This run uses the IHP SG13G2 PDK with a modified .lib file. The gates' delay, capacitance and power values were changed, so the results differ from those of the original IHP SG13G2. The other PDK files (.lef, .gds, wire RC) are unchanged.

--- src/rtl/nrisc_pkg.sv ---
// rtl/nrisc_pkg.sv - shared widths and arbiter FSM state encodings
package nrisc_pkg;
   localparam int WIDTH_DFLT = 8;
   localparam int OPW_DFLT   = 3;
   localparam int SHW_DFLT   = 3;

   typedef enum logic [1:0] {
      ST_IDLE = 2'd0,
      ST_EXEC = 2'd1,
      ST_RESP = 2'd2
   } state_t;
endpackage

--- src/rtl/rr_arbiter2.sv ---
// rtl/rr_arbiter2.sv - two-input grant logic, round-robin or fixed priority
module rr_arbiter2 (
   input  logic [1:0] req_i,
   input  logic       fixed_prio_i,
   input  logic       last_grant_i,
   output logic [1:0] grant_o
);
   // last_grant_i names the port served last; on a tie the other port wins
   always_comb begin
      grant_o = 2'b00;
      case (req_i)
         2'b01:   grant_o = 2'b01;
         2'b10:   grant_o = 2'b10;
         2'b11:   grant_o = (fixed_prio_i || last_grant_i) ? 2'b01 : 2'b10;
         default: grant_o = 2'b00;
      endcase
   end
endmodule

--- src/rtl/alu_arbiter.sv ---
// rtl/alu_arbiter.sv - shares one ALU between core (port 0) and aux (port 1) requesters
module alu_arbiter
   import nrisc_pkg::*;
#(
   parameter int WIDTH       = WIDTH_DFLT,
   parameter int OPW         = OPW_DFLT,
   parameter int SHW         = SHW_DFLT,
   parameter int ALU_LATENCY = 1,
   parameter int FIXED_PRIO  = 0
) (
   input  logic             clock,
   input  logic             reset,
   input  logic [1:0]       req_valid,
   output logic [1:0]       req_ready,
   input  logic [OPW-1:0]   req_op0,
   input  logic [OPW-1:0]   req_op1,
   input  logic [WIDTH-1:0] req_a0,
   input  logic [WIDTH-1:0] req_a1,
   input  logic [WIDTH-1:0] req_b0,
   input  logic [WIDTH-1:0] req_b1,
   input  logic [SHW-1:0]   req_shamt0,
   input  logic [SHW-1:0]   req_shamt1,
   output logic [1:0]       resp_valid,
   output logic [WIDTH-1:0] resp_data,
   output logic             resp_zero,
   output logic             busy,
   output logic [OPW-1:0]   alu_control,
   output logic [WIDTH-1:0] alu_a,
   output logic [WIDTH-1:0] alu_b,
   output logic [SHW-1:0]   alu_shamt,
   input  logic [WIDTH-1:0] alu_out,
   input  logic             alu_zero
);
   localparam logic [2:0] LAT_LOAD = 3'(ALU_LATENCY);

   state_t           state_q;
   logic             owner_q;
   logic             last_grant_q;
   logic [2:0]       cnt_q;
   logic [1:0]       resp_valid_q;
   logic [WIDTH-1:0] resp_data_q;
   logic             resp_zero_q;
   logic [OPW-1:0]   alu_control_q;
   logic [WIDTH-1:0] alu_a_q;
   logic [WIDTH-1:0] alu_b_q;
   logic [SHW-1:0]   alu_shamt_q;
   logic [1:0]       grant;
   logic             sel_d;

   rr_arbiter2 u_arb (
      .req_i        (req_valid),
      .fixed_prio_i (FIXED_PRIO != 0),
      .last_grant_i (last_grant_q),
      .grant_o      (grant)
   );

   assign req_ready = (state_q == ST_IDLE) ? grant : 2'b00;
   assign sel_d     = req_ready[1];

   always_ff @(posedge clock or negedge reset) begin
      if (!reset) begin
         state_q       <= ST_IDLE;
         owner_q       <= 1'b0;
         last_grant_q  <= 1'b1;
         cnt_q         <= 3'd0;
         resp_valid_q  <= 2'b00;
         resp_data_q   <= '0;
         resp_zero_q   <= 1'b0;
         alu_control_q <= '0;
         alu_a_q       <= '0;
         alu_b_q       <= '0;
         alu_shamt_q   <= '0;
      end else begin
         resp_valid_q <= 2'b00;
         case (state_q)
            ST_IDLE: begin
               if (|req_ready) begin
                  owner_q       <= sel_d;
                  last_grant_q  <= sel_d;
                  alu_control_q <= sel_d ? req_op1    : req_op0;
                  alu_a_q       <= sel_d ? req_a1     : req_a0;
                  alu_b_q       <= sel_d ? req_b1     : req_b0;
                  alu_shamt_q   <= sel_d ? req_shamt1 : req_shamt0;
                  cnt_q         <= LAT_LOAD;
                  state_q       <= ST_EXEC;
               end
            end
            ST_EXEC: begin
               // Capture on the final counted cycle so the pulse lands at T+ALU_LATENCY+1
               if (cnt_q == 3'd1) begin
                  resp_data_q  <= alu_out;
                  resp_zero_q  <= alu_zero;
                  resp_valid_q <= {owner_q, ~owner_q};
                  state_q      <= ST_RESP;
               end else begin
                  cnt_q <= cnt_q - 3'd1;
               end
            end
            ST_RESP: state_q <= ST_IDLE;
            default: state_q <= ST_IDLE;
         endcase
      end
   end

   assign resp_valid  = resp_valid_q;
   assign resp_data   = resp_data_q;
   assign resp_zero   = resp_zero_q;
   assign busy        = (state_q != ST_IDLE);
   assign alu_control = alu_control_q;
   assign alu_a       = alu_a_q;
   assign alu_b       = alu_b_q;
   assign alu_shamt   = alu_shamt_q;
endmodule

--- config.mk ---
export PLATFORM = ihp-sg13g2
export DESIGN_NAME = alu_arbiter
export DESIGN_NICKNAME = d
export VERILOG_FILES = /design/src/rtl/nrisc_pkg.sv /design/src/rtl/rr_arbiter2.sv /design/src/rtl/alu_arbiter.sv
export SDC_FILE = /design/constraint.sdc
export NUM_CORES = 1
export LEC_CHECK = 0
export ABC_AREA = 0
export BUFFER_PORTS_ARGS = -buffer_cell sg13g2_buf_2
export CAP_MARGIN = 0
export CORE_MARGIN = 22
export CORE_UTILIZATION = 35
export CTS_BUF_LIST = sg13g2_buf_4
export CTS_CLUSTER_SIZE = 6
export DETAILED_ROUTE_END_ITERATION = 8
export LIB_FILES = /design/modified/sg13g2_stdcell_typ_1p20V_25C.lib
export PLACE_DENSITY = 0.66
export SYNTH_ARGS = -nofsm -noshare
export SYNTH_HDL_FRONTEND = slang
export SYNTH_HIERARCHICAL = 1
export SYNTH_SLANG_ARGS = --single-unit
--- constraint.sdc ---
create_clock -name clock -period 1.2 [get_ports clock]
set_input_delay 0.24 -clock clock [delete_from_list [all_inputs] [get_ports clock]]
set_output_delay 0.24 -clock clock [all_outputs]
set_load 0.01 [all_outputs]
--- ihp-sg13g2_excerpts/config.mk ---
# Some lines of ihp-sg13g2/config.mk
# A value set with ?= is a default, which the design's own settings replace.
export DONT_USE_CELLS += \
sg13g2_lgcp_1 \
sg13g2_sighold \
sg13g2_slgcp_1 \
sg13g2_dfrbp_2
export MIN_ROUTING_LAYER    ?= Metal2
export MAX_ROUTING_LAYER    ?= Metal5
--- ihp-sg13g2_excerpts/tech.lef ---
# Some lines of ihp-sg13g2/lef/sg13g2_tech.lef
LAYER Metal1
  TYPE ROUTING ;
  DIRECTION HORIZONTAL ;
  PITCH 0.42 ;
  WIDTH 0.16 ;
END Metal1
LAYER Metal2
  TYPE ROUTING ;
  DIRECTION VERTICAL ;
  PITCH 0.48 ;
  WIDTH 0.20 ;
END Metal2
LAYER Metal3
  TYPE ROUTING ;
  DIRECTION HORIZONTAL ;
  PITCH 0.42 ;
  WIDTH 0.20 ;
END Metal3
LAYER Metal4
  TYPE ROUTING ;
  DIRECTION VERTICAL ;
  PITCH 0.48 ;
  WIDTH 0.20 ;
END Metal4
LAYER Metal5
  TYPE ROUTING ;
  DIRECTION HORIZONTAL ;
  PITCH 0.42 ;
  WIDTH 0.20 ;
END Metal5
# Some lines of ihp-sg13g2/lef/sg13g2_stdcell.lef
SITE CoreSite
  CLASS CORE ;
  SIZE 0.48 BY 3.78 ;
END CoreSite
--- ihp-sg13g2_excerpts/setRC.tcl ---
# Some lines of ihp-sg13g2/setRC.tcl
# Resistance in kohm and capacitance in pF, per um of wire. Final timing uses extracted values instead.
set_layer_rc -layer Metal2 -resistance 2.53519E-03 -capacitance 1.69121E-04
set_layer_rc -layer Metal3 -resistance 1.54329E-03 -capacitance 1.82832E-04
set_layer_rc -layer Metal4 -resistance 6.31424E-04 -capacitance 1.66454E-04
set_layer_rc -layer Metal5 -resistance 6.84051E-04 -capacitance 8.57431E-05
set_wire_rc -signal -resistance 2.07259E-03 -capacitance 1.73072E-04
set_wire_rc -clock -resistance 2.48603E-03 -capacitance 1.44812E-04
--- ihp-sg13g2_excerpts/modified/cells.lib ---
/* Modified .lib (not the original IHP SG13G2 values) */
/* Excerpt of the modified library that the flow read. It holds, for a selection of cell families,
   the type with the most instances after synthesis of run 1. It also covers part of the worst setup
   path after layout of run 1. Some of that path's arcs have their delay table, with only the index
   points near the path's slews and loads. Further tables are examples, with their first few index
   points only. Other cells, attributes and tables are omitted. */
/* /design/modified/sg13g2_stdcell_typ_1p20V_25C.lib (modified) */
library (sg13g2_stdcell_typ_1p20V_25C) {
  delay_model : table_lookup;
  capacitive_load_unit (1,pf);
  leakage_power_unit : "1pW";
  time_unit : "1ns";
  voltage_unit : "1V";
  nom_voltage : 1.2;
  power_lut_template (POWER_7x7ds1) {
    variable_1 : input_transition_time;
    variable_2 : total_output_net_capacitance;
  }
  lu_table_template (TIMING_DELAY_7x7ds1) {
    variable_1 : input_net_transition;
    variable_2 : total_output_net_capacitance;
  }
  power_lut_template (passive_POWER_7x1ds1) {
    variable_1 : input_transition_time;
  }
  cell (sg13g2_a221oi_1) {
    area : 14.5152;
    cell_leakage_power : 56.8282;
    pin (Y) {
      direction : "output";
      function : "!((A1*A2)+(B1*B2)+C1)";
      timing () {
        related_pin : "A1";
        timing_sense : negative_unate;
        timing_type : combinational;
        cell_rise (TIMING_DELAY_7x7ds1) {
          index_1 ("0.0186, 0.0966, 0.174");
          index_2 ("0.001, 0.0234, 0.039");
          values ( \
            "0.0672777, 0.193631, 0.2803", \
            "0.0851363, 0.212814, 0.299699", \
            "0.0975309, 0.227274, 0.314344" \
          );
        }
      }
      internal_power () {
        related_pin : "C1";
        rise_power (POWER_7x7ds1) {
          index_1 ("0.0186, 0.0966, 0.174");
          index_2 ("0.001, 0.0234");
          values ( \
            "0.00386995, 0.00419442", \
            "0.00372116, 0.00394626", \
            "0.00386093, 0.0039514" \
          );
        }
      }
    }
    pin (A1) {
      direction : "input";
      capacitance : 0.00388618;
      rise_capacitance : 0.00385304;
      fall_capacitance : 0.00391932;
    }
    pin (A2) {
      direction : "input";
      capacitance : 0.00393324;
      rise_capacitance : 0.0039965;
      fall_capacitance : 0.00386999;
    }
    pin (B1) {
      direction : "input";
      capacitance : 0.00383113;
      rise_capacitance : 0.00382024;
      fall_capacitance : 0.00384203;
    }
    pin (B2) {
      direction : "input";
      capacitance : 0.00395697;
      rise_capacitance : 0.00404168;
      fall_capacitance : 0.00387228;
    }
    pin (C1) {
      direction : "input";
      capacitance : 0.00374123;
      rise_capacitance : 0.00384271;
      fall_capacitance : 0.00363974;
    }
  }
  cell (sg13g2_and2_1) {
    area : 9.072;
    pin (X) {
      direction : "output";
      function : "(A*B)";
      timing () {
        related_pin : "B";
        timing_sense : positive_unate;
        timing_type : combinational;
        cell_rise (TIMING_DELAY_7x7ds1) {
          index_1 ("0.0186, 0.0966");
          index_2 ("0.001, 0.0234, 0.039");
          values ( \
            "0.0481878, 0.0950008, 0.124642", \
            "0.0692118, 0.116562, 0.146241" \
          );
        }
      }
    }
    pin (A) {
      direction : "input";
      capacitance : 0.00261884;
      rise_capacitance : 0.0026207;
      fall_capacitance : 0.00261696;
    }
    pin (B) {
      direction : "input";
      capacitance : 0.0026122;
      rise_capacitance : 0.00266718;
      fall_capacitance : 0.00255722;
    }
  }
  cell (sg13g2_and3_1) {
    area : 12.7008;
    cell_leakage_power : 55.7316;
    pin (X) {
      direction : "output";
      function : "(A*B*C)";
    }
    pin (A) {
      direction : "input";
      capacitance : 0.00261179;
      rise_capacitance : 0.00260446;
      fall_capacitance : 0.00261911;
    }
    pin (B) {
      direction : "input";
      capacitance : 0.00258984;
      rise_capacitance : 0.00263323;
      fall_capacitance : 0.00254646;
    }
    pin (C) {
      direction : "input";
      capacitance : 0.00259815;
      rise_capacitance : 0.00265391;
      fall_capacitance : 0.0025424;
    }
  }
  cell (sg13g2_buf_1) {
    area : 7.2576;
    cell_leakage_power : 48.5395;
    pin (X) {
      direction : "output";
      function : "A";
    }
    pin (A) {
      direction : "input";
      capacitance : 0.00282924;
      rise_capacitance : 0.00286591;
      fall_capacitance : 0.00279256;
    }
  }
  cell (sg13g2_buf_2) {
    area : 9.072;
    pin (X) {
      direction : "output";
      function : "A";
      timing () {
        related_pin : "A";
        timing_sense : positive_unate;
        timing_type : combinational;
        cell_rise (TIMING_DELAY_7x7ds1) {
          index_1 ("0.0186, 0.0966, 0.174, 0.3294");
          index_2 ("0.001, 0.0468");
          values ( \
            "0.0403692, 0.0908654", \
            "0.067326, 0.118601", \
            "0.0847678, 0.137109", \
            "0.11001, 0.165396" \
          );
        }
      }
    }
    pin (A) {
      direction : "input";
      capacitance : 0.00327407;
      rise_capacitance : 0.00332875;
      fall_capacitance : 0.0032194;
    }
  }
  cell (sg13g2_dfrbpq_1) {
    area : 48.9888;
    cell_leakage_power : 250.153;
    pin (Q) {
      direction : "output";
      function : "IQ";
      timing () {
        related_pin : "CLK";
        timing_sense : non_unate;
        timing_type : rising_edge;
        cell_rise (TIMING_DELAY_7x7ds1) {
          index_1 ("0.0186, 0.0966, 0.174");
          index_2 ("0.001, 0.0234");
          values ( \
            "0.117234, 0.166167", \
            "0.145412, 0.194776", \
            "0.164664, 0.213938" \
          );
        }
      }
    }
    pin (CLK) {
      direction : "input";
      capacitance : 0.00351749;
      rise_capacitance : 0.00377107;
      fall_capacitance : 0.00322165;
      internal_power () {
        rise_power (passive_POWER_7x1ds1) {
          index_1 ("0.0186, 0.0966, 0.174");
          values ( \
            "0.00673855, 0.0065029, 0.00651901" \
          );
        }
      }
    }
    pin (D) {
      direction : "input";
      capacitance : 0.00180292;
      rise_capacitance : 0.0017901;
      fall_capacitance : 0.00181574;
    }
    pin (RESET_B) {
      direction : "input";
      capacitance : 0.00646006;
      rise_capacitance : 0.00647267;
      fall_capacitance : 0.00644954;
    }
    ff (IQ,IQN) {
      clear : "RESET_B'";
      clocked_on : "CLK";
      next_state : "D";
    }
  }
  cell (sg13g2_inv_1) {
    area : 5.4432;
    cell_leakage_power : 28.9815;
    pin (Y) {
      direction : "output";
      function : "!(A)";
      timing () {
        related_pin : "A";
        timing_sense : negative_unate;
        timing_type : combinational;
        cell_fall (TIMING_DELAY_7x7ds1) {
          index_1 ("0.0186, 0.0966");
          index_2 ("0.001, 0.0234");
          values ( \
            "0.0182931, 0.0663763", \
            "0.0365095, 0.108422" \
          );
        }
      }
    }
    pin (A) {
      direction : "input";
      capacitance : 0.00384238;
      rise_capacitance : 0.00391173;
      fall_capacitance : 0.00377305;
    }
  }
  cell (sg13g2_mux2_1) {
    area : 18.144;
    cell_leakage_power : 128.096;
    pin (X) {
      direction : "output";
      function : "(!S*A0)+(S*A1)";
      timing () {
        related_pin : "A0";
        timing_sense : positive_unate;
        timing_type : combinational;
        cell_rise (TIMING_DELAY_7x7ds1) {
          index_1 ("0.0186, 0.0966");
          index_2 ("0.001, 0.0234");
          values ( \
            "0.0544337, 0.103091", \
            "0.0789026, 0.127789" \
          );
        }
      }
    }
    pin (A0) {
      direction : "input";
      capacitance : 0.00283616;
      rise_capacitance : 0.00287947;
      fall_capacitance : 0.00279284;
    }
    pin (A1) {
      direction : "input";
      capacitance : 0.0029423;
      rise_capacitance : 0.00298544;
      fall_capacitance : 0.00289917;
    }
    pin (S) {
      direction : "input";
      capacitance : 0.00515132;
      rise_capacitance : 0.00519852;
      fall_capacitance : 0.00510411;
    }
  }
  cell (sg13g2_nand2b_1) {
    area : 9.072;
    cell_leakage_power : 60.4505;
    pin (Y) {
      direction : "output";
      function : "!(!A_N*B)";
      timing () {
        related_pin : "A_N";
        timing_sense : positive_unate;
        timing_type : combinational;
        cell_rise (TIMING_DELAY_7x7ds1) {
          index_1 ("0.0186, 0.0966");
          index_2 ("0.001, 0.0234, 0.039");
          values ( \
            "0.0375047, 0.0846454, 0.11598", \
            "0.0615176, 0.109069, 0.140539" \
          );
        }
      }
    }
    pin (A_N) {
      direction : "input";
      capacitance : 0.00307179;
      rise_capacitance : 0.00311278;
      fall_capacitance : 0.0030308;
    }
    pin (B) {
      direction : "input";
      capacitance : 0.00414476;
      rise_capacitance : 0.00430688;
      fall_capacitance : 0.00398264;
    }
  }
  cell (sg13g2_nor2_1) {
    area : 7.2576;
    cell_leakage_power : 58.0465;
    pin (Y) {
      direction : "output";
      function : "!(A+B)";
    }
    pin (A) {
      direction : "input";
      capacitance : 0.00407451;
      rise_capacitance : 0.00403632;
      fall_capacitance : 0.0041127;
    }
    pin (B) {
      direction : "input";
      capacitance : 0.00391154;
      rise_capacitance : 0.00401031;
      fall_capacitance : 0.00381276;
    }
  }
  cell (sg13g2_nor2_2) {
    area : 10.8864;
    pin (Y) {
      direction : "output";
      function : "!(A+B)";
      timing () {
        related_pin : "A";
        timing_sense : negative_unate;
        timing_type : combinational;
        cell_rise (TIMING_DELAY_7x7ds1) {
          index_1 ("0.0186, 0.0966, 0.174");
          index_2 ("0.039, 0.0648, 0.108");
          values ( \
            "0.110639, 0.165156, 0.256277", \
            "0.133627, 0.188453, 0.279858", \
            "0.15299, 0.208907, 0.30055" \
          );
        }
      }
    }
    pin (A) {
      direction : "input";
      capacitance : 0.00777645;
      rise_capacitance : 0.00771518;
      fall_capacitance : 0.00783771;
    }
    pin (B) {
      direction : "input";
      capacitance : 0.00750979;
      rise_capacitance : 0.0077065;
      fall_capacitance : 0.00731306;
    }
  }
  cell (sg13g2_o21ai_1) {
    area : 9.072;
    cell_leakage_power : 75.984;
    pin (Y) {
      direction : "output";
      function : "!((A1+A2)*B1)";
      timing () {
        related_pin : "A2";
        timing_sense : negative_unate;
        timing_type : combinational;
        cell_rise (TIMING_DELAY_7x7ds1) {
          index_1 ("0.0186, 0.0966");
          index_2 ("0.001, 0.0234");
          values ( \
            "0.0532203, 0.196891", \
            "0.0799866, 0.229313" \
          );
        }
      }
      internal_power () {
        related_pin : "B1";
        rise_power (POWER_7x7ds1) {
          index_1 ("0.0186, 0.0966, 0.174");
          index_2 ("0.001, 0.0234");
          values ( \
            "0.00112199, 0.00146223", \
            "0.00102038, 0.00130586", \
            "0.00111862, 0.00121003" \
          );
        }
      }
    }
    pin (A1) {
      direction : "input";
      capacitance : 0.00357384;
      rise_capacitance : 0.00367203;
      fall_capacitance : 0.00347566;
    }
    pin (A2) {
      direction : "input";
      capacitance : 0.00354104;
      rise_capacitance : 0.00373919;
      fall_capacitance : 0.00334288;
    }
    pin (B1) {
      direction : "input";
      capacitance : 0.00340221;
      rise_capacitance : 0.0034976;
      fall_capacitance : 0.00330682;
    }
  }
  cell (sg13g2_or2_1) {
    area : 9.072;
    cell_leakage_power : 55.1496;
    pin (X) {
      direction : "output";
      function : "(A+B)";
      timing () {
        related_pin : "A";
        timing_sense : positive_unate;
        timing_type : combinational;
        cell_rise (TIMING_DELAY_7x7ds1) {
          index_1 ("0.0186, 0.0966, 0.174");
          index_2 ("0.001, 0.0234, 0.039");
          values ( \
            "0.0546757, 0.118671, 0.160801", \
            "0.0907245, 0.155227, 0.197409", \
            "0.113972, 0.179318, 0.22146" \
          );
        }
      }
    }
    pin (A) {
      direction : "input";
      capacitance : 0.00362906;
      rise_capacitance : 0.00361517;
      fall_capacitance : 0.00364294;
    }
    pin (B) {
      direction : "input";
      capacitance : 0.00337677;
      rise_capacitance : 0.00345297;
      fall_capacitance : 0.00330055;
    }
  }
  cell (sg13g2_tielo) {
    area : 7.2576;
    cell_leakage_power : 31.2379;
    pin (L_LO) {
      direction : "output";
      function : "0";
    }
  }
}
The following results are with the modified .lib, not the original.
## Word-level counts from Yosys, hierarchy flattened

Cells that the tools add are included.

| cells by class | value |
|---|---|
| add/sub/neg operators | 1 |
| multipliers | 0 |
| divide/modulo/power cells | 0 |
| magnitude comparators | 0 |
| equal/unequal tests | 8 |
| shift-type cells | 0 |
| mux-type cells | 15 |
| bitwise operators | 1 |
| reductions and logical operators | 8 |

Operator list:

| cell | count |
|---|---|
| 8-bit two-way mux | 2 |
| 2-bit two-way mux | 6 |
| 3-bit two-way mux | 4 |
| 2-bit case mux with 3 select lines | 1 |
| 3-bit case mux with 2 select lines | 1 |
| 2-bit AND reduction | 3 |
| 2-bit by 1-bit == test with 1-bit output, second input constant | 2 |
| 2-bit == test, second input constant | 2 |
| 2-bit != test, second input constant | 2 |
| 2-bit case mux with 2 select lines | 1 |
| 2-bit nonzero test | 2 |
| 3-bit by 1-bit == test with 1-bit output, second input constant | 1 |
| 3-bit AND reduction | 1 |
| 3-bit by 1-bit subtractor with 3-bit output, second input constant | 1 |
| 2-bit zero test | 1 |
| 2-bit by 1-bit != test with 1-bit output, second input constant | 1 |
| 2-bit OR reduction | 1 |
| 1-bit NOT | 1 |

| storage, ports and cells | value |
|---|---|
| register bits | 40 |
| bits in latches | 0 |
| memory bits (writable) | 0 |
| memory bits (read-only) | 0 |
| input bits | 57 |
| output and inout bits | 36 |
| word-level logic and storage cells | 44 |
| memories | 0 |

## Longest topological paths before layout

Gate-level depths: netlist of run 1.

| depth | value |
|---|---|
| depth after elaboration | 6 |
| depth in mapped cells | 8 |
| gate-level depth less buffers | 6 |

## Modules after synthesis

Netlist of run 1, hierarchy kept.

By module, submodules not included:

| module | times used | cells each | area each (sq um) | sequential area each (sq um) |
|---|---|---|---|---|
| alu_arbiter | 1 | 229 | 3759.4 | 1959.6 |
| rr_arbiter2 | 1 | 5 | 39.9 | 0.0 |

## Least setup slack after synthesis of run 1

OpenSTA, ideal clock, no wires.

| timing path | value |
|---|---|
| kind | input port to output port |
| start point | input req_valid[0] |
| end point | output req_ready[0] |
| arrival | 0.652 ns |
| required time | 0.960 ns |
| setup slack | 0.308 ns |
| stages on the path | 6 |
| path buffers | 2 |
| path through | inv_1 > a21oi_1 > buf_2 > buf_1 > nand2_1 > inv_1 |

| between the ends | value |
|---|---|
| cells in the longest elaborated chain, start to end | 3 |
| elaborated cells on any way between the ends | 5 |
| those cells by class | 3 x eq/ne; 2 x mux |

RTL lines:

| element | RTL line | source |
|---|---|---|
| from (decl) | alu_arbiter.sv:13 | `input logic [1:0] req_valid,` |
| 2-bit == test / 2-bit by 1-bit == test with 1-bit output (equally long branches) | rr_arbiter2.sv:11 | `case (req_i)` |
| 2-bit case mux with 3 select lines * | rr_arbiter2.sv:11 |  |
| net grant[0] | alu_arbiter.sv:47 | `logic [1:0] grant;` |
| 2-bit two-way mux * | alu_arbiter.sv:57 | `assign req_ready = (state_q == ST_IDLE) ? grant : 2'b00;` |
| to (decl) | alu_arbiter.sv:14 | `output logic [1:0] req_ready,` |

Mark *: on every way through the listed nets, which the timed path passes. The rest lies on a longest branch.

## Final worst setup path of run 1

| timing path | value |
|---|---|
| start point | register last_grant_q |
| end point | output req_ready[1] |

| between the ends | value |
|---|---|
| cells in the longest elaborated chain, start to end | 3 |

RTL lines:

| element | RTL line | source |
|---|---|---|
| from (decl) | alu_arbiter.sv:38 | `logic last_grant_q;` |
| from (signal assigned) | alu_arbiter.sv:79 | `last_grant_q <= sel_d;` |
| 2-bit two-way mux | rr_arbiter2.sv:14 | `2'b11: grant_o = (fixed_prio_i \|\| last_grant_i) ? 2'b01 : 2'b10;` |
| 2-bit case mux with 3 select lines | rr_arbiter2.sv:11 |  |
| net grant[1] | alu_arbiter.sv:47 |  |
| 2-bit two-way mux | alu_arbiter.sv:57 |  |

The timed path passes the listed nets, and every way through them passes these cells.

## Cells and area after synthesis of run 1, for the excerpt's cell types

Instances and area:

| cell | count | total area (sq um) |
|---|---|---|
| dfrbpq_1 | 40 | 1959.6 |
| inv_1 | 29 | 157.9 |
| o21ai_1 | 28 | 254.0 |
| nor2_1 | 26 | 188.7 |
| nand2b_1 | 23 | 208.7 |
| a221oi_1 | 22 | 319.3 |
| or2_1 | 22 | 199.6 |
| mux2_1 | 9 | 163.3 |
| buf_1 | 8 | 58.1 |
| buf_2 | 4 | 36.3 |
| nor2_2 | 2 | 21.8 |
| and3_1 | 1 | 12.7 |
| and2_1 | 1 | 9.1 |
| tielo | 1 | 7.3 |
| types not in the excerpt (10) | 18 | 203.2 |
| total | 234 | 3799.4 |

## Worst setup path after layout of run 1, arc by arc

Extracted parasitics: loads include the wires, and delays are computed at the effective capacitance, not at the whole load.

| launch | value |
|---|---|
| kind | flip-flop to output port |
| launch clock arrival | 0.1656 ns |

Arc by arc:

| cell | pins | edge in and out | input wire delay (ns) | input slew (ns) | load (pF) | cell delay (ns) | output arrival (ns) |
|---|---|---|---|---|---|---|---|
| dfrbpq_1 | CLK -> Q | rise -> rise | 0.0000 | 0.0320 | 0.0049 | 0.1306 | 0.2962 |
| inv_1 | A -> Y | rise -> fall | 0.0000 | 0.0233 | 0.0150 | 0.0502 | 0.3465 |
| o21ai_1 | A2 -> Y | fall -> rise | 0.0001 | 0.0474 | 0.0035 | 0.0794 | 0.4260 |
| and2_1 | B -> X | rise -> rise | 0.0000 | 0.0673 | 0.0110 | 0.0822 | 0.5082 |
| inv_1 | A -> Y | rise -> fall | 0.0001 | 0.0382 | 0.0160 | 0.0590 | 0.5673 |
| nor2_2 | A -> Y | fall -> rise | 0.0002 | 0.0532 | 0.0452 | 0.1339 | 0.7013 |
| buf_2 | A -> X | rise -> rise | 0.0004 | 0.1449 | 0.0121 | 0.0907 | 0.7924 |

| end of the path | value |
|---|---|
| arrival | 0.7926 ns |
| required time | 0.9600 ns |
| setup slack | 0.1674 ns |

The following results are with the modified .lib, not the original.
==> metrics.cfg, run 1 <==
[critical_path]
path_buf_inv = 3
start_kind = flop
cp_slowest_cell = dfrbpq_1
cp_data_arrival_time_ps = 790
critPathMostFrequentCell = inv_1
crit_path_end_kind = output port
path_cells = inv_1 -> o21ai_1 -> and2_1 -> inv_1 -> nor2_2 -> buf_2
cpPeakStageDelay_ps = 130
r2r_setup_slack_ps = 260
crit_family = simple AND/OR/NAND/NOR gates
critical_path_class = flop to output port
r2r_start = state_q[1]
cp_data_required_time_ps = 960
cp_max_fo = 8
cp-startpoint = last_grant_q

[floorplan]
num_io_pins = 93
rows = 27
initial_utilization_pct = 35.91
fp.dieArea_sq_um = 21960
die_h_um = 148.2
die_x_um = 148.2
taps = 0
coreArea_sq_um = 10580

[clock_tree]
cts_sinks = 40
cts_buffers = 9
cts-root-buf = buf_4
h-tree-depth = 3
holdBufCountCts = 0
postCtsSetupBuffers = 0
cts_resized = 0
clock_path_buffers = 2
cts_tree = done
clk_latency_ps = 170
clk_pin_slew_worst_paths_ps = 30

[synth]
yosysMostFrequentCell = dfrbpq_1
syn_area_sq_um = 3799
synth_area_leaders = dfrbpq_1 (52%), a221oi_1 (8.4%), o21ai_1 (6.7%)
synth_seq_area_share_pct = 51.58
synth.distinct_cells = 24
yosysWarnings = 4
synth_area_leader_cell = dfrbpq_1
synth-seq-cells = 40
avgSynthCellArea_sq_um = 16.24
synth_commonest_cells = dfrbpq_1 (40), inv_1 (29), o21ai_1 (28)
syn_inst = 234
ys.flop_type = dfrbpq_1
synth_top_area_share_pct = 51.58

[drt]
wl_per_cell_um = 26.69
vias = 1899
vias_per_cell = 5.473
drt_drc_violations_left = 0
route.metal4.wl_um = 73
first_iter_violations = 107
wl_metal2_um = 5049
ant_nets = 0
wl_metal3_um = 4138
drt_wl_total_um = 9261
firstDrtPassIters = 4

[min_path]
hold_class = input pin to flop
worstHoldStart = req_a1[6]

[cells_and_area]
final_core_util_pct = 45.54
nets = 406
layout-area-overhead-vs-synth_pct = 26.84
antenna_cells = 0
drive_gt1_share_pct = 31.41

[place]
numPortBuffers = 92
hpwl_um = 7553
place_congestion = 0.5538

[global_route]
grt_pass1_vias = 2049
grt_overflow = 0
antenna_found_initial = 0
grt_pass1_wl_um = 13980
grt_max_degree = 9
gr-usage-all-layers_pct = 5.935

[sta]
drv_fanout = 0
slew_headroom_pct = 90.85
finalMaxSlewViolations = 0
rsz0062_at_grt = no
fin_crit_ps = 1033
finalSetupTns_ps = 0
fin_skew_ps = 2.631
worst_slew_pin_slew_ps = 229.5
finalSetupViolations = 0
finalHoldViolCount = 0
fmax_ghz = 0.9685
fin_crit_sh_pct = 86.05

[outcome]
status = finished clean

[pwr]
p_leak_nw = 202.0
power.density_nw_per_um2 = 866.1
ir_worst_vdd_mv = 6.378

[flow_run]
maxCapViolCount = 0

[worst register-to-register path: cells and delay by family (launching register included)]
| kind | cells | stage delay, ps |
|---|---|---|
| AND/OR/NAND/NOR | 2 | 120 |
| flip-flops | 1 | 190 |
| buffers and inverters | 3 | 460 |
| AO/OA/AOI/OAI | 1 | 50 |
[per-stage QoR]
step,power [mW],setup slack [ps],cells,cell area (sq um),hold slack [ps]
2_1_floorplan,3.012,308.0,235,3807,187.3
3_3_place_gp,3.668,258.7,338,4688,192.0
3_5_place_dp,3.721,226.9,338,4688,199.7
4_1_cts,4.247,144.1,347,4819,190.9
5_1_grt,4.522,86.97,347,4819,186.1
6_report,4.174,167.4,347,4819,201.1
[state kept, by name, summed over array words and instances (netlist names), 2 cells and up]
| signal | flops |
|---|---|
| alu_a | 8 |
| alu_b | 8 |
| resp_data | 8 |
| alu_control | 3 |
| alu_shamt | 3 |
| cnt_q | 3 |
| resp_valid | 2 |
| state_q | 2 |
[report_power, final]
part | internal (mW) | switching (mW)
Combinational | 0.631 | 1.02
Sequential | 1.66 | 0.351
Clock | 0.163 | 0.343
[kinds of logic after synthesis]
family | share of synthesized area (%)
compound gates | 16.48
buf+inv | 8.453
flops | 51.58
mux | 4.298
other cells | 0.1910
simple gates | 19.01
[worst paths after layout]
check,endpoint,cells past startpoint
max,req_ready[1],6
min,alu_a[6],3
max reg2reg,alu_b[4],6
min reg2reg,resp_valid[0],1
max in group asynchronous,alu_b[3],2
min in group asynchronous,resp_valid[1],1
[placed cells by master, fill, tap and decap left out, types with 3 or more instances in the layout]
cell type  count
buf_4         10
a221oi_1      22
or2_1         22
dfrbpq_1      40
a21oi_1        3
nand2b_1      23
inv_1         29
buf_2         96
buf_1         21
nor3_1         4
mux2_1         9
nor2_1        26
o21ai_1       28
[per-layer routing]
layer | GRT usage [%] | vias to the layer above | part of all wire (%)
Metal2 | 15.37 | 836 | 55
Metal1 | - | 1046 | -
Metal4 | 0 | 0 | 0.79
Metal5 | 0 | - | 0
Metal3 | 9.138 | 17 | 45
[final cells by class]
cell class | count | area [sq um]
fillers | 666 | 5763
repair buffers | 118 | 1038
inverters | 30 | 165.1
multi-input cells | 148 | 1511
flip-flops and latches | 40 | 1960
tie cells | 2 | 14.52
clock buffers | 9 | 130.6
Power figures use the tool's default switching activity.
==> inputs of run 2 (changes only) <==
- PLACE_DENSITY: 0.66 -> 0.69
- SYNTH_HIERARCHICAL: 1 -> not set
The following results are with the modified .lib, not the original.
==> metrics.cfg, run 2 <==
[sta]
worst_slew_pin_slew_ps = 221.6  ; -7.868 ps
rsz0062_at_grt = no
finalMaxSlewViolations = 0  ; unchanged
fin_crit_ps = 879.2  ; -153.3 ps
fin_crit_sh_pct = 73.27  ; -13 points
finalHoldViolCount = 0  ; unchanged
fin_skew_ps = 3.352  ; +0.7216 ps
fmax_ghz = 1.137  ; +17%
finalSetupTns_ps = 0  ; unchanged
finalSetupViolations = 0  ; unchanged
slew_headroom_pct = 91.16  ; +0.31 points
drv_fanout = 0  ; unchanged

[pwr]
p_leak_nw = 163.8  ; -19%
ir_worst_vdd_mv = 5.606  ; -12%
power.density_nw_per_um2 = 924.5  ; +6.7%
p_total_mw = 4.019  ; -3.7%

[critical_path]
critical_path_class = flop to output port
crit_path_end_kind = output port
r2r_start = state_q[1]
start_kind = flop
cp_slowest_cell = dfrbpq_1
path_cells = nor2_2 -> nand3_1 -> inv_2 -> buf_2
cp_data_arrival_time_ps = 640  ; -150 ps
cp_max_fo = 4  ; -4
cpPeakStageDelay_ps = 150  ; +20 ps
path_buf_inv = 2  ; -1
cp-startpoint = state_q[0]
crit_family = simple AND/OR/NAND/NOR gates
cp_data_required_time_ps = 960  ; about the same

[floorplan]
num_io_pins = 93  ; unchanged
die_x_um = 139.8  ; -5.7%
fp.dieArea_sq_um = 19540  ; -11%
rows = 25  ; -7.4%
taps = 0  ; unchanged
coreArea_sq_um = 9027  ; -15%
die_h_um = 139.8  ; -5.7%
initial_utilization_pct = 35.58  ; -0.33 points

[clock_tree]
h-tree-depth = 3  ; unchanged
cts_buffers = 9  ; unchanged
clk_latency_ps = 160  ; about the same
holdBufCountCts = 0  ; unchanged
cts_resized = 0  ; unchanged
cts_sinks = 40  ; unchanged
postCtsSetupBuffers = 0  ; unchanged
cts-root-buf = buf_4
clk_pin_slew_worst_paths_ps = 30  ; about the same
clock_path_buffers = 2  ; unchanged
cts_tree = done

[synth]
syn_inst = 179  ; -24%
syn_nets = 236
synth_area_leaders = dfrbpq_1 (61%), a22oi_1 (7.8%), a21oi_1 (5.9%)
synth_seq_area_share_pct = 61.03  ; +9.5 points
synth-seq-cells = 40  ; unchanged
synth.distinct_cells = 21  ; -13%
synth_area_leader_cell = dfrbpq_1
syn_area_sq_um = 3211  ; -15%
yosysMostFrequentCell = dfrbpq_1
synth_top_area_share_pct = 61.03  ; +9.5 points
ys.flop_type = dfrbpq_1
synth_commonest_cells = dfrbpq_1 (40), inv_1 (26), a22oi_1 (23)
avgSynthCellArea_sq_um = 17.94  ; +10%
yosysWarnings = 1  ; -3

[drt]
drt_wl_total_um = 7669  ; -17%
drt_drc_violations_left = 0  ; unchanged
wl_metal3_um = 3178  ; -23%
firstDrtPassIters = 4  ; unchanged
wl_metal2_um = 4401  ; -13%
route.metal4.wl_um = 89  ; +22%
first_iter_violations = 94  ; -12%
ant_nets = 0  ; unchanged
vias = 1551  ; -18%
vias_per_cell = 5.136  ; -6.2%
wl_per_cell_um = 25.39  ; -4.9%

[global_route]
grt_max_degree = 9  ; unchanged
grt_pass1_wl_um = 11760  ; -16%
gr-usage-all-layers_pct = 5.608  ; -0.33 points
grt_overflow = 0  ; unchanged
antenna_found_initial = 0  ; unchanged
grt_pass1_vias = 1783  ; -13%

[min_path]
worstHoldStart = owner_q
hold_class = flop to flop

[cells_and_area]
antenna_cells = 0  ; unchanged
nets = 361  ; -11%
drive_gt1_share_pct = 36.75  ; +5.3 points
layout-area-overhead-vs-synth_pct = 35.37
final_common_cell = buf_2
area.sequential_sq_um = 1960  ; unchanged
mostFrequentLayoutCells = buf_2 (97), dfrbpq_1 (40), buf_1 (27), inv_1 (26), a22oi_1 (23)
multi_input_area_sq_um = 1003  ; -34%
fill_cells = 567  ; -15%

[place]
hpwl_um = 6423  ; -15%
numPortBuffers = 92  ; unchanged
place_congestion = 0.5633  ; +1.7%

[outcome]
status = finished clean

[flow_run]
maxCapViolCount = 0  ; unchanged

-- run 2: metal layers --
metal | vias up | GRT usage (%) | share of wire (%)
Metal5 | - | 0 | 0
Metal4 | 0 | 0 | 1.2
Metal3 | 11 | 8.851 | 41
Metal2 | 662 | 14.22 | 57
Metal1 | 878 | - | -
-- run 2: cells by family after synthesis --
kind of cell / share of synthesized area [%]
xor gates and xnor gates: 0.9042
buffers and inverters: 7.742
DFF: 61.03
and+or+nand+nor: 9.720
muxes: 5.086
AOI/OAI and AO/OA: 15.51
-- run 2: power breakdown --
part / total, mW / switching [mW] / internal, mW
clock: 0.488 / 0.324 / 0.163
combinational: 1.65 / 1.01 / 0.632
sequential: 1.88 / 0.245 / 1.64
-- run 2: final cells by class --
type / instances / share of cell area, %
Clock buffer: 9 / 3.005
Inverter: 27 / 3.422
Timing Repair Buffer: 126 / 25.42
Multi-Input combinational cell: 100 / 23.08
Sequential cell: 40 / 45.08
-- run 2: final timing paths --
kind / slack (ps) / to / cells after the start
setup / recovery: 320 / req_ready[1] / 4
hold / removal: 190 / resp_valid[0] / 1
setup reg to reg: 360 / resp_data[5] / 5
hold reg to reg: 190 / resp_valid[0] / 1
max in group asynchronous: 610 / alu_b[7] / 3
min in group asynchronous: 260 / resp_data[2] / 1
-- run 2: worst reg2reg max path, delay by kind of cell, from the launching register on --
kind / cells / stage delay (ps)
AND/OR/NAND/NOR: 2 / 320
buffers and inverters: 2 / 190
flip-flops: 1 / 140
multiplexers: 1 / 100
-- run 2: stage by stage --
stage	cells	hold slack (ps)	utilization [%]	cell area, sq um	setup WS, ps
after global placement	292	181.2	46.63	4209	342.0
after detailed placement	293	184.2	46.71	4217	238.8
after floorplan	179	176.5	-	3211	433.0
after CTS	302	186.6	48.16	4347	286.5
final	302	189.5	48.16	4347	320.8
after global routing	302	177.7	48.16	4347	230.3
